[config.mk]
export PLATFORM = asap7
export DESIGN_NAME = mac_pipe_param
export DESIGN_NICKNAME = d
export VERILOG_FILES = /design/src/rtl/mac_pipe_param.sv
export SDC_FILE = /design/constraint.sdc
export NUM_CORES = 1
export LEC_CHECK = 0
export BUFFER_PORTS_ARGS = -buffer_cell BUFx2_ASAP7_75t_R
export CAP_MARGIN = 25
export CORE_UTILIZATION = 65
export CORNER = BC
export DETAILED_ROUTE_END_ITERATION = 7
export PLACE_DENSITY = 0.85
export SLEW_MARGIN = 20
export SYNTH_ARGS = -nofsm -noshare
export SYNTH_HDL_FRONTEND = slang
export SYNTH_SLANG_ARGS = --single-unit
[constraint.sdc]
# times in ps, capacitances in fF
create_clock -name clk -period 1019 [get_ports clk]
set_input_delay 101.9 -clock clk [delete_from_list [all_inputs] [get_ports clk]]
set_output_delay 101.9 -clock clk [all_outputs]
set_load 1 [all_outputs]
[src/rtl/mac_pipe_param.sv]
// rtl/mac_pipe_param.sv - parametrised two-stage pipelined multiply-accumulate
module mac_pipe_param #(
    parameter int WIDTH  = 8,
    parameter int ACC_W  = 20,
    parameter int SIGNED = 0,
    parameter int SAT    = 0
) (
    input  logic             clk,
    input  logic             rst,
    input  logic             in_valid,
    input  logic [WIDTH-1:0] a,
    input  logic [WIDTH-1:0] b,
    input  logic             cin,
    input  logic             clr,
    output logic [ACC_W-1:0] acc_out,
    output logic             out_valid,
    output logic             cout,
    output logic             ovf
);

    logic [2*WIDTH-1:0] a_ext;
    logic [2*WIDTH-1:0] b_ext;
    logic [2*WIDTH-1:0] prod;
    logic [2*WIDTH-1:0] p_q;
    logic               cin_q;
    logic               clr_q;
    logic               v1;

    logic [ACC_W-1:0]   base;
    logic [ACC_W:0]     base_x;
    logic [ACC_W:0]     p_x;
    logic [ACC_W:0]     sum;
    logic               ovf_now;
    logic [ACC_W-1:0]   result;

    // Low 2*WIDTH bits of the product of sign-extended operands equal the signed product.
    always_comb begin
        if (SIGNED != 0) begin
            a_ext = (2*WIDTH)'($signed(a));
            b_ext = (2*WIDTH)'($signed(b));
        end else begin
            a_ext = (2*WIDTH)'(a);
            b_ext = (2*WIDTH)'(b);
        end
        prod = a_ext * b_ext;
    end

    always_comb begin
        base = clr_q ? '0 : acc_out;
        if (SIGNED != 0) begin
            base_x = (ACC_W+1)'($signed(base));
            p_x    = (ACC_W+1)'($signed(p_q));
        end else begin
            base_x = (ACC_W+1)'(base);
            p_x    = (ACC_W+1)'(p_q);
        end
        sum = base_x + p_x + {{ACC_W{1'b0}}, cin_q};

        // Signed: the extra bit disagrees with the result sign only on overflow; its value gives the true sign.
        if (SIGNED != 0) begin
            ovf_now = sum[ACC_W] ^ sum[ACC_W-1];
        end else begin
            ovf_now = sum[ACC_W];
        end

        result = sum[ACC_W-1:0];
        if ((SAT != 0) && ovf_now) begin
            if (SIGNED != 0) begin
                result = sum[ACC_W] ? {1'b1, {(ACC_W-1){1'b0}}} : {1'b0, {(ACC_W-1){1'b1}}};
            end else begin
                result = '1;
            end
        end
    end

    always_ff @(posedge clk or negedge rst) begin
        if (!rst) begin
            p_q       <= '0;
            cin_q     <= 1'b0;
            clr_q     <= 1'b0;
            v1        <= 1'b0;
            acc_out   <= '0;
            out_valid <= 1'b0;
            cout      <= 1'b0;
            ovf       <= 1'b0;
        end else begin
            v1 <= in_valid;
            if (in_valid) begin
                p_q   <= prod;
                cin_q <= cin;
                clr_q <= clr;
            end

            out_valid <= v1;
            if (v1) begin
                acc_out <= result;
                cout    <= ovf_now;
                ovf     <= clr_q ? ovf_now : (ovf | ovf_now);
            end
        end
    end

endmodule

==> results.tsv, run 1 <==
stage	metric	value	unit
placed_design	dpl.hpwl	1.001	mm
drt	remaining_design_rule_violation_count	0	
floorplan	design.core.area	113.2	um^2
hold_path	hold-path-cell-count	2	
timing	timing.clock.skew	2.768	ps
flow_run	timing.max_cap.violations	0	
drt	dr.first_iter.drc_count	89	
clock_tree	post-cts-setup-buffer-count	0	
synthesis	synth_largest_type_area_fraction	21.09	%
synthesis	cell_area_after_synthesis	75.50	um^2
clock_tree	cts-resized-gates	0	
pwr	post-layout-total-power	0.5910	mW
synthesis	yosys_warnings	1	
setup_path	worstSetupEndpointType	flop	
finish	area_delta_synth_final	8.015	%
finish	layout-drive-gt1-share	43.88	%
timing	final-max-slew-violation-count	0	
setup_path	critical_path.cell_chain	BUFx2, AND4x1, FAx1, XOR2x2, FAx1, INVx1, FAx1, INVx1, FAx1, INVx1, FAx1, MAJx2, MAJx2, MAJx2, MAJx2, OA21x2, OA21x2, OAI22x1, MAJx2, AO21x1, OA21x2	
setup_path	worst-setup-path-type	input pin to flop	
drt	dr.pass1.iters	3	
setup_path	worst_ep_required_time	1048	ps
clock_tree	cts_tree	done	
hold_path	timing.hold.worst.start	ovf	
drt	wire_per_inst	1.596	um
clock_tree	cts_buffer_depth	2	
setup_path	critPathLaunchType	input pin	
clock_tree	clock_tree.root_cell	BUFx4_ASAP7_75t_R	
hold_path	timing.hold.worst.class	flop to flop	
timing	fin_setup_tns	0	ps
clock_tree	clk-insertion-delay-late	43	ps
timing	min_period_over_period	53.02	%
finish	nets	742	
synthesis	synth_cell_types	42	
setup_path	cpMaxStageDelayCell	FAx1_ASAP7_75t_R	
floorplan	fp.dieArea	163.3	um^2
setup_path	worstPathMaxFanout	13	
timing	post-route-min-period	540.3	ps
global_routing	track_usage	9.430	%
synthesis	synth_seq_area_share	21.09	%
placed_design	port_buffers	43	
drt	num_vias	5155	
global_routing	via_count_of_the_first_global_routing_pass	4965	
placed_design	routabilityCongestion	0.5387	
synthesis	netlist.top_cell.by_area	DFFASRHQNx1_ASAP7_75t_R	
clock_tree	clk_pin_slew	19	ps
drt	vias_per_cell	6.747	
clock_tree	ctsHtreeMaxLevel	2	
floorplan	count_of_standard_cell_rows	39	
finish	n_fill_cell	567	
pwr	powerDensity	7247	mW/mm^2
setup_path	timing.critical_path.arrival	570	ps
setup_path	worst-r2r-cell-count	15	
pwr	vdd_ir_drop_max	3.314	mV
global_routing	gr-total-overflow	0	
synthesis	synthCells	621	
floorplan	chipWidth	12.78	um
timing	rsz0062_at_grt	no	
global_routing	grt_pass1_wl	2.122	mm
floorplan	top_level_ports	44	
timing	tightest_slew	157.6	ps
timing	timing.fmax	1851	MHz
setup_path	rrSetupSlack	619	ps
global_routing	grt_max_degree	43	
setup_path	reg2reg_from	clr_q	
synthesis	average_size_of_a_mapped_cell	0.1216	um^2
synthesis	synthTopCellsByArea	DFFASRHQNx1_ASAP7_75t_R (21%), AND2x2_ASAP7_75t_R (9.8%), FAx1_ASAP7_75t_R (9.7%)	
clock_tree	cts_hold_buffers	0	
finish	antenna-diode-count	0	
timing	hold_viol_final	0	
run_status	outcome	finished clean	
setup_path	critPathMaxStageDelay	50	ps
floorplan	floorplan.initialDensity	66.72	%
drt	drt-total-wl	1.219	mm
pwr	cellLeakagePower	52.34	nW
clock_tree	numClockSinks	42	
timing	max-slew-margin-rel	50.74	%
floorplan	die_y	12.78	um
synthesis	synth_seq_cells	42	
timing	report.final.setup_viol	0	
hold_path	hold-path-endpoint	ovf	
setup_path	worstReg2RegEnd	acc_out[18]	
clock_tree	cts_inserted_buffers	5	
drt	detail-route-antenna-nets	0	
-- worst max-delay path by stage --
stage          from      end  slack, ps  depth (start not counted)
2_1_floorplan  a[1]  p_q[15]        463                         21
3_3_place_gp   a[1]  p_q[15]        447                         21
3_5_place_dp   a[1]  p_q[15]        433                         21
4_1_cts        a[1]  p_q[15]        478                         21
5_1_grt        a[1]  p_q[15]        466                         21
6_report       a[1]  p_q[15]        479                         21
-- cells in the mapped netlist, drive strengths merged --
| cell | n |
|---|---|
| INV | 95 |
| AND2 | 85 |
| XNOR2 | 45 |
| DFFASRHQN | 42 |
| OA21 | 40 |
| AO21 | 39 |
| FA | 36 |
| NAND2 | 36 |
| BUF | 28 |
| MAJ | 23 |
| NOR2 | 22 |
| OR2 | 22 |
| XOR2 | 17 |
| AND3 | 15 |
| OR3 | 15 |
| AOI21 | 8 |
| AND4 | 7 |
| OAI21 | 7 |
| OAI22 | 7 |
| OA211 | 6 |
| AO221 | 5 |
| AO32 | 4 |
| AOI211 | 3 |
| AO22 | 2 |
| OA22 | 2 |
| OA31 | 2 |
| AND5 | 1 |
| AO211 | 1 |
| AO31 | 1 |
| AOI221 | 1 |
| NAND3 | 1 |
| OA221 | 1 |
| OR4 | 1 |
| TIEHI | 1 |
-- per-stage QoR --
step	worst slack [ps]	cell area (um^2)	cells	util, %	hold slack (ps)
floorplan	462.5	77.29	662	-	45.58
global placement	447.4	80.54	756	71.18	45.80
detailed placement	433.4	80.54	756	71.18	46.37
CTS	478.4	81.55	764	72.07	46.61
global route	466.2	81.55	764	72.07	48.92
finish	478.7	81.55	764	72.07	46.15
-- worst max-delay path: cells and delay by family --
kind / cells / cell delay (ps)
adders and majority gates: 10 / 255
xor gates and xnor gates: 1 / 33
buffers and inverters: 4 / 65
and+or+nand+nor: 1 / 31
AOI/OAI and AO/OA: 5 / 81
-- routing by layer --
metal	track usage [%]	wire length, um	vias up	share of wire [%]
M4	1.627	79	25	6.5
M6	0	0	0	0
M5	1.806	22	0	1.8
M3	21.40	673	227	55
M7	0	0	-	0
M1	-	-	1998	-
M2	20.69	444	2905	36
-- placed cells by master, fill, tap and decap left out, types with 6 or more instances in the layout --
cell                     count
FAx1_ASAP7_75t_R            36
AND2x2_ASAP7_75t_R          85
BUFx2_ASAP7_75t_R           43
OR2x2_ASAP7_75t_R           22
XOR2x2_ASAP7_75t_R          17
DFFASRHQNx1_ASAP7_75t_R     42
TIEHIx1_ASAP7_75t_R         42
AOI21x1_ASAP7_75t_R          8
XNOR2x2_ASAP7_75t_R         44
NAND2x1_ASAP7_75t_R         36
AO21x1_ASAP7_75t_R          38
AND4x1_ASAP7_75t_R           7
MAJx2_ASAP7_75t_R           23
AND3x1_ASAP7_75t_R          15
OAI21x1_ASAP7_75t_R          7
OA211x2_ASAP7_75t_R          6
OA21x2_ASAP7_75t_R          40
INVx1_ASAP7_75t_R           94
OAI22x1_ASAP7_75t_R          7
NOR2x1_ASAP7_75t_R          22
OR3x1_ASAP7_75t_R           13
-- power by group --
part           switching, mW  internal (mW)  total, mW  leakage (nW)
sequential            0.0336         0.0895      0.123          4.88
combinational          0.186          0.238      0.423          46.6
clock                 0.0211         0.0234     0.0444         0.826
total                  0.240          0.350      0.591          52.3
-- flip-flops by register name, summed over array words and instances (netlist names) --
register	cells
clr_q	1
cin_q	1
out_valid	1
ovf	1
v1	1
acc_out	20
cout	1
p_q	16
-- final cells by class --
cell class                 count  area [um^2]  area share (%)
clock inverter                 1      0.08748          0.1073
timing repair buffer          44        3.222           3.951
sequential                    42        15.92           19.52
inverter                      95        4.170           5.114
tie                           42        1.837           2.253
clock buffer                   7       0.9185           1.126
multi-input combinational    455        53.11           65.13
tap                           78        2.274           2.789
-- cell families after synthesis --
logic type                 Yosys count  share of synthesized area [%]
and+or+nand+nor                    205                          24.08
adders and majority gates           59                          13.73
other                                1                        0.05794
xor gates and xnor gates            62                          13.19
DFF                                 42                          21.09
buffers and inverters              123                          8.497
AOI/OAI and AO/OA                  129                          19.35
No activity file was read; power rests on OpenSTA's default activity.
==> run 2, diff against run 1 <==
CORE_UTILIZATION = 62   (was 65)
PLACE_DENSITY = 0.82   (was 0.85)
clock period = 540 ps   (was 1019 ps; I/O delays follow)
==> results.tsv, run 2 (synthesis results as in run 1) <==
stage	metric	value	unit
run_status	outcome	finished clean	
hold_path	timing.hold.worst.class	input pin to flop	
clock_tree	post-cts-setup-buffer-count	0	
drt	detail-route-antenna-nets	0	
timing	hold_viol_final	0	
finish	design_area	81.79	um^2
finish	max_ffs_per_register	20	
placed_design	routabilityCongestion	0.5355	
finish	n_fill_cell	641	
timing	post-route-min-period	489.6	ps
setup_path	worst-setup-path-type	input pin to flop	
finish	area_delta_synth_final	8.343	%
setup_path	critPathBufInv	4	
finish	mostFrequentLayoutCells	INVx1_ASAP7_75t_R (94), AND2x2_ASAP7_75t_R (85), XNOR2x2_ASAP7_75t_R (44)	
timing	fin_setup_tns	0	ps
timing	timing.fmax	2043	MHz
placed_design	pre_cts_slack	7.653	ps
finish	layout-drive-gt1-share	44.20	%
clock_tree	clock_tree.root_cell	BUFx4_ASAP7_75t_R	
drt	dr.first_iter.drc_count	84	
finish	nets	747	
drt	vias_per_cell	6.732	
floorplan	count_of_standard_cell_rows	40	
pwr	powerDensity	13510	mW/mm^2
setup_path	worstPathMaxFanout	10	
clock_tree	clk_pin_slew	18	ps
timing	min_period_over_period	90.66	%
pwr	vdd_ir_drop_max	7.229	mV
placed_design	port_buffers	43	
floorplan	chipWidth	13.03	um
drt	wire_per_inst	1.634	um
floorplan	design.core.area	118.4	um^2
finish	antenna-diode-count	0	
placed_design	dpl.hpwl	1.019	mm
global_routing	grt.m4_usage	1.619	%
clock_tree	cts-resized-gates	0	
pwr	cellLeakagePower	52.42	nW
clock_tree	cts_tree	done	
clock_tree	cts_hold_buffers	0	
clock_tree	cts_buffer_depth	2	
placed_design	placed_area	81.04	um^2
flow_run	timing.max_cap.violations	0	
clock_tree	cts_inserted_buffers	5	
global_routing	gr-total-overflow	0	
setup_path	critPathLaunchType	input pin	
clock_tree	ctsHtreeMaxLevel	2	
drt	num_vias	5184	
clock_tree	numClockSinks	42	
global_routing	grt_max_degree	43	
timing	tightest_slew	160.7	ps
timing	final-max-slew-violation-count	0	
floorplan	floorplan.initialDensity	63.77	%
global_routing	grt_pass1_wl	2.193	mm
clock_tree	clk-insertion-delay-late	43	ps
timing	timing.clock.skew	2.632	ps
setup_path	top_cell_family_by_delay_on_the_critical_path	adder cells	
finish	multiInputGateArea	53.11	um^2
timing	max-slew-margin-rel	49.78	%
setup_path	worstSetupEndpointType	flop	
global_routing	gr-max-usage-layer	M3	
setup_path	timing.critical_path.arrival	518	ps
setup_path	cpMaxStageDelayCell	FAx1_ASAP7_75t_R	
drt	dr.pass1.iters	3	
global_routing	track_usage	9.628	%
finish	instances_no_fill	770	
floorplan	fp.dieArea	169.9	um^2
timing	finalHoldWorstSlack	22.92	ps
drt	drt-total-wl	1.258	mm
timing	rsz0062_at_grt	no	
finish	regArea	15.92	um^2
placed_design	post-place-cells	763	
setup_path	critical_path.cell_chain	BUFx2, AND4x1, FAx1, XOR2x2, FAx1, INVx1, FAx1, INVx1, FAx1, INVx1, FAx1, MAJx2, MAJx2, MAJx2, MAJx2, OA21x2, OA21x2, OAI22x1, MAJx2, AO21x1, OA21x2	
finish	top_regs	acc_out (20), p_q (16)	
timing	report.final.setup_viol	0	
finish	final_common_cell	INVx1_ASAP7_75t_R	
drt	remaining_design_rule_violation_count	0	
finish	regMostFlops	acc_out	
global_routing	global_route.usage.m3	21.68	%
floorplan	top_level_ports	44	
global_routing	via_count_of_the_first_global_routing_pass	5022	
floorplan	die_y	13.03	um
setup_path	critPathMaxStageDelay	53	ps
setup_path	worst_ep_required_time	569	ps
global_routing	global_route.usage.m2	20.84	%
timing	fin_ws	50.43	ps
-- run 2: changes by cell type in the layout (fill, tap and decap cells not counted), sizes merged --
cell	before	now
BUF	51	55
-- run 2: report_power, final --
group          leakage [nW]  internal, mW  switching [mW]
clock network         0.582        0.0316          0.0382
registers              4.88         0.169          0.0626
logic                  47.0         0.452           0.351
total                  52.4         0.653           0.452
-- run 2: final timing paths --
| check | end | slack, ps | start | cells past startpoint |
|---|---|---|---|---|
| worst max-delay path | p_q[15] | 50 | b[2] | 21 |
| worst min-delay path | clr_q | 23 | clr | 2 |
| worst max register to register | acc_out[18] | 137 | clr_q | 15 |
| worst min register to register | cout | 46 | cout | 2 |
| max in group asynchronous | acc_out[13] | 479 | rst | 1 |
| min in group asynchronous | cin_q | 33 | rst | 1 |
-- run 2: layout make-up --
cell class                      count  area share [%]
Clock inverter                      1         0.08913
Multi-Input combinational cell    455           64.94
Sequential cell                    42           19.47
Tie cell                           42           2.246
Timing Repair Buffer               49           4.474
Clock buffer                        6          0.8378
Tap cell                           80           2.852
Inverter                           95           5.098
-- run 2: metrics by stage --
| stage | total power, mW | util [%] |
|---|---|---|
| floorplan | 0.9552 | - |
| global placement | 1.024 | 68.45 |
| detailed placement | 1.038 | 68.45 |
| CTS | 1.107 | 69.09 |
| global route | 1.148 | 69.09 |
| finish | 1.105 | 69.09 |
-- run 2: routing by layer --
layer	part of all wire [%]	vias to the layer above	wire [um]
M1	-	2009	-
M2	37	2923	470
M3	54	218	680
M4	5.7	34	72
M5	2.8	0	35
M6	0	0	0
M7	0	-	0
